--- config.mk ---
export PLATFORM = asap7
export DESIGN_NAME = instr_fetch
export DESIGN_NICKNAME = d
export VERILOG_FILES = /design/src/rtl/instr_fetch_pkg.sv /design/src/rtl/instr_fetch.sv
export SDC_FILE = /design/constraint.sdc
export NUM_CORES = 1
export LEC_CHECK = 0
export ABC_AREA = 1
export BUFFER_PORTS_ARGS = -buffer_cell BUFx2_ASAP7_75t_R
export CAP_MARGIN = 10
export CORE_UTILIZATION = 40
export CORNER = BC
export CTS_CLUSTER_SIZE = 10
export DETAILED_ROUTE_END_ITERATION = 16
export GPL_ROUTABILITY_DRIVEN = 0
export PLACE_DENSITY = 0.66
export SLEW_MARGIN = 20
export SYNTH_ARGS = -nofsm -noshare
export SYNTH_HDL_FRONTEND = slang
export SYNTH_SLANG_ARGS = --single-unit
--- constraint.sdc ---
# times in ps, capacitances in fF
create_clock -name clk -period 160 [get_ports clk]
set_input_delay 32 -clock clk [delete_from_list [all_inputs] [get_ports clk]]
set_output_delay 32 -clock clk [all_outputs]
set_load 1 [all_outputs]
--- src/rtl/instr_fetch_pkg.sv ---
// Shared types and default widths for the fetch stage, program counter and instruction memory.
// Consumed by instr_fetch; FETCH_TIMEOUT_EN builds use DEF_TIMEOUT.
package instr_fetch_pkg;

  typedef enum logic [1:0] {
    IDLE = 2'd0,
    WAIT = 2'd1,
    DONE = 2'd2
  } fetch_state_e;

  localparam int DEF_ADDR_W  = 16;
  localparam int DEF_INSTR_W = 16;
  localparam int DEF_TIMEOUT = 64;

endpackage

--- src/rtl/instr_fetch.sv ---
// Fetch stage: PC -> instruction memory read -> instruction register, with flush support.
// Optional WAIT timeout and sticky fetch_err when FETCH_TIMEOUT_EN is defined.
//
// state | meaning
// IDLE  | waiting for fetch_req; imem_addr loaded and imem_rd pulsed on accept
// WAIT  | read outstanding; capture on imem_valid, abandon on flush (or timeout)
// DONE  | ir_valid and pc_incr_en high for this single cycle
module instr_fetch
  import instr_fetch_pkg::*;
#(
  parameter int ADDR_W  = DEF_ADDR_W,
  parameter int INSTR_W = DEF_INSTR_W
`ifdef FETCH_TIMEOUT_EN
  ,
  parameter int TIMEOUT = DEF_TIMEOUT
`endif
) (
  input  logic               clk,
  input  logic               rst,
  input  logic               fetch_req,
  input  logic               flush,
  input  logic [ADDR_W-1:0]  pc_addr,
  output logic [ADDR_W-1:0]  imem_addr,
  output logic               imem_rd,
  input  logic [INSTR_W-1:0] imem_data,
  input  logic               imem_valid,
  output logic [INSTR_W-1:0] ir_out,
  output logic               ir_valid,
  output logic               pc_incr_en,
  output logic               busy
`ifdef FETCH_TIMEOUT_EN
  ,
  output logic               fetch_err
`endif
);

  fetch_state_e state, state_n;
  logic         launch;
  logic         capture;

`ifdef FETCH_TIMEOUT_EN
  localparam int TMO_W = $clog2(TIMEOUT + 1);
  logic [TMO_W-1:0] tmo_cnt;
  logic             tmo_hit;
`endif

  always_ff @(posedge clk or posedge rst) begin
    if (rst) state <= IDLE;
    else     state <= state_n;
  end

  // Priority in WAIT: flush, then response, then timeout.
  always_comb begin
    state_n = state;
    launch  = 1'b0;
    capture = 1'b0;
`ifdef FETCH_TIMEOUT_EN
    tmo_hit = 1'b0;
`endif
    case (state)
      IDLE: begin
        if (fetch_req && !flush) begin
          state_n = WAIT;
          launch  = 1'b1;
        end
      end
      WAIT: begin
        if (flush) begin
          state_n = IDLE;
        end else if (imem_valid) begin
          state_n = DONE;
          capture = 1'b1;
        end
`ifdef FETCH_TIMEOUT_EN
        else if (tmo_cnt == TMO_W'(TIMEOUT - 1)) begin
          state_n = IDLE;
          tmo_hit = 1'b1;
        end
`endif
      end
      DONE:    state_n = IDLE;
      default: state_n = IDLE;
    endcase
  end

  // All outputs come straight from flops; imem_addr only moves on a new launch.
  always_ff @(posedge clk or posedge rst) begin
    if (rst) begin
      imem_addr  <= '0;
      imem_rd    <= 1'b0;
      ir_out     <= '0;
      ir_valid   <= 1'b0;
      pc_incr_en <= 1'b0;
      busy       <= 1'b0;
    end else begin
      imem_rd    <= launch;
      ir_valid   <= capture;
      pc_incr_en <= capture;
      busy       <= (state_n != IDLE);
      if (launch)  imem_addr <= pc_addr;
      if (capture) ir_out    <= imem_data;
    end
  end

`ifdef FETCH_TIMEOUT_EN
  // Counts WAIT cycles; reaching TIMEOUT at the edge that ends the last allowed cycle.
  always_ff @(posedge clk or posedge rst) begin
    if (rst) begin
      tmo_cnt   <= '0;
      fetch_err <= 1'b0;
    end else begin
      if (launch)             tmo_cnt <= '0;
      else if (state == WAIT) tmo_cnt <= tmo_cnt + TMO_W'(1);
      if (tmo_hit) fetch_err <= 1'b1;
    end
  end
`endif

endmodule
Word level (Yosys, flattened, before mapping)
Cells that the tools add are included.
- bits in writable memories: 0
- latch bits: 0
- input port bits: 37
- output and inout port bits: 36
- ROM bits: 0
- memories: 0
- logic and storage cells: 20
- register bits after elaboration: 37
- add/subtract/negate cells: 0
- shifts and indexed selects: 0
- eq/ne operators: 1
- divide/modulo/power cells: 0
- multipliers: 0
- reductions and logical operators: 4
- mux-type cells: 9
- bitwise operators: 0
- $lt $le $gt $ge: 0
- operators by type and width (cell ; number):
    $mux 2 ; 3
    $mux 1 ; 5
    $pmux 2 s2 ; 1
    $eq 2x1->1 const B ; 1
    $logic_not 2->1 ; 1
    $reduce_bool 2->1 ; 1
    $logic_and 1x1->1 ; 1
    $logic_not 1->1 ; 1

Longest topological paths before layout
- word-level depth: 5
- mapped depth: 6

Worst setup path before layout
OpenSTA, ideal clock, no wires.
- path kind: register to register
- start: register, netlist name pc_incr_en
- end: register busy
- arrival time: 130.1 ps
- buffers on the path: 1
- cell stages (with the launch flop): 5
- required time: 145.3 ps
- slack: 15.2 ps
- cells stage by stage: DFFASRHQNx1 -> INVx2 -> NOR2x2 -> BUFx2 -> OA21x2
- RTL lines (element ; RTL line ; text):
    to (signal assigned) ; instr_fetch.sv:99 ; busy <= (state_n != IDLE);
    to (decl) ; instr_fetch.sv:30 ; output logic busy

Worst setup path in the final report
- start: register pc_incr_en
- end: output pc_incr_en
- RTL lines (element ; RTL line ; text):
    from (decl) ; instr_fetch.sv:29 ; output logic pc_incr_en,
    from (signal assigned) ; instr_fetch.sv:98 ; pc_incr_en <= capture;
No word-level cell between the ends.

==> run metrics <==
fin crit share=0.936; dominant cell type by area after synthesis=DFFASRHQNx1; largest net degree at the start of global routing=37; VDD IR-drop max=around 5.8 mV; Worst Reg-to-Reg Cells=5; final core occ=0.543; nets=approximately 350; Synth Warn #=1; postcts setup bufs=0; post-synthesis simple-gate area fraction=0.300; via count=2033; Yosys top cell area share=0.459; CTS buffer count=5; dominant cells by area after synthesis=DFFASRHQNx1 (46%), NAND3x1 (8.6%), NOR3x1 (8.6%), AOI21x1 (6.3%), OAI21x1 (6.3%); chip width=10.6 µm; share of cells above drive strength 1=0.324; most frequent cells after synthesis=INVx1 (38), DFFASRHQNx1 (36), NOR2x1 (19); Avg WL per Cell=1.52 µm; post-synthesis sequential area ratio=0.459; status=completed; clock-pin slew on the worst setup and hold paths=approximately 24 ps; xor-xnor portion of the synthesized cell area=0; post-synthesis adder-cell area fraction=0; global-route wire length before repair=around 940 µm; post-route ant nets=0; unique cell type count in the Yosys netlist=19; # resized after CTS=0; max-slew violations=0; Via-to-Cell Ratio=about 5.5; cell with the most instances after synthesis=INVx1; starting density of the core=0.413; Worst Setup Start Kind=flip-flop; Port Buffers=a little over 70; worst reg2reg setup slack=~14 ps; TritonRoute pass-1 iters=2; Cells after Synth=195; synth-to-layout area growth=31.5%; ys async rst share=1.00; DIE AREA=~110 µm²; initial drt markers=44; Arrival @ worst endpoint=approximately 120 ps; htree depth=2; Clock Sinks=36; max-cap violation count=0; Setup crit end kind=output port; fin crit period=150 ps; CTS Hold Bufs=0; vias in the first global route=2100; critical path fanouts, max=3; clock root buffer=BUFx2; total gr overflow=0; CTS max path bufs=2; gr usage total=0.0656; Hold WC Path Type=in -> reg; RSZ-0062 raised after global routing=no; residual DRC count=0; critical path endpoint=pc_incr_en; final-layout fill cell count=about 430; ANT cells=0; Rel. slew slack=0.717; critical path class=reg -> out; transition time of the tightest slew-check pin=roughly 90 ps; cell area after synthesis=approximately 30 µm²; Compound-Gate Fraction of Synth Area=0.133; Fmax=between 6000 and 7000 MHz; crit path from=pc_incr_en; I/O pin count=73; Leak=approximately 17 nW; Top FF cell, synth=DFFASRHQNx1; Die Y=between 10 and 15 µm; row cnt=31; Core ar.=~72 µm²; #FFs+latches synth=36; Final Setup Violations=0; main combinational cell family by area after synthesis=simple AND/OR/NAND/NOR gates; reg2reg end=ir_out[10]; CTS tree=done; Setup Skew=3.30 ps; final wirelength=565 µm; P per Cell Area=roughly 25000 mW/mm²; setup tns final=0 ps; clock latency on the worst-skew pair=roughly 38 ps; Post-Syn Area per Cell=0.152 µm²; dpl hpwl=between 400 and 500 µm; Req. time, crit path=approximately 130 ps; r2r startpoint=pc_incr_en; final hold violation count=0
-- flip-flops by register name, indices dropped and copies added, names as in the netlist --
signal and flops:
imem_addr 16, busy 1, pc_incr_en 1, ir_out 16
state 1, imem_rd 1
-- layout make-up --
type                            instances  area, µm²  share of cell area
Clock buffer                            7      0.671              0.0172
Inverter                               40       1.84              0.0471
Multi-Input combinational cell        106       12.9               0.329
Sequential cell                        36       13.6               0.350
Tap cell                               62       1.81              0.0463
Tie cell                               36       1.57              0.0403
Timing Repair Buffer                   84       6.65               0.170
-- worst min path at each step --
| stage | cells after the start | startpoint | to | slack (ps) |
|---|---|---|---|---|
| finish | 3 | pc_addr[12] | imem_addr[12] | 6 |
| CTS | 3 | pc_addr[15] | imem_addr[15] | 5 |
| global placement | 3 | ir_out[12] | ir_out[12] | 45 |
| detailed placement | 3 | ir_out[1] | ir_out[1] | 46 |
| floorplan | 2 | pc_addr[0] | imem_addr[0] | 36 |
| global route | 3 | pc_addr[1] | imem_addr[1] | 4 |
-- kinds of logic after synthesis --
family | Yosys count
simple gates | 72
buf+inv | 52
flops | 36
compound gates | 34
other cells | 1
-- through the flow --
stage / instance area [µm²] / hold slack, ps / setup slack [ps] / power [mW] / cells
floorplan: 31.2 / 35.6 / 15.2 / 0.658 / 230
global placement: 38.2 / 45.2 / 11.6 / 0.779 / 362
detailed placement: 38.2 / 45.6 / 10.1 / 0.783 / 362
CTS: 38.9 / 5.32 / 3.51 / 0.977 / 369
global route: 39.0 / 4.33 / 6.35 / 1.01 / 371
finish: 39.0 / 6.23 / 10.2 / 0.968 / 371
-- layout by cell type, fill, tap and decap left out --
master       count
BUFx2           78
NAND2x1         16
AOI21x1         16
INVx2            1
BUFx3            6
NOR2x2           2
INVx1           38
INVx6            1
OA21x2           2
TIEHIx1         36
BUFx12           1
NOR3x1          16
NAND2x2          3
NAND3x1         16
OAI21x1         16
DFFASRHQNx1     36
BUFx6f           6
NOR2x1          19
-- critical path: stages (launching register included) --
cell,delay (ps)
DFFASRHQNx1,50
INVx2,13
BUFx2,16
-- per-layer routing --
metal,GRT usage,vias up,wire length (µm)
M7,0,-,0
M4,0.0327,42,61
M2,0.139,1079,214
M5,0.0310,0,38
M6,0,0,0
M3,0.122,124,250
M1,-,788,-
-- power breakdown --
group | internal [mW] | switching [mW] | leakage [nW] | total [mW]
logic | 0.156 | 0.212 | 12.3 | 0.368
clock network | 0.0922 | 0.107 | 0.489 | 0.199
registers | 0.380 | 0.0213 | 4.20 | 0.401
Power figures use the tool's default switching activity.
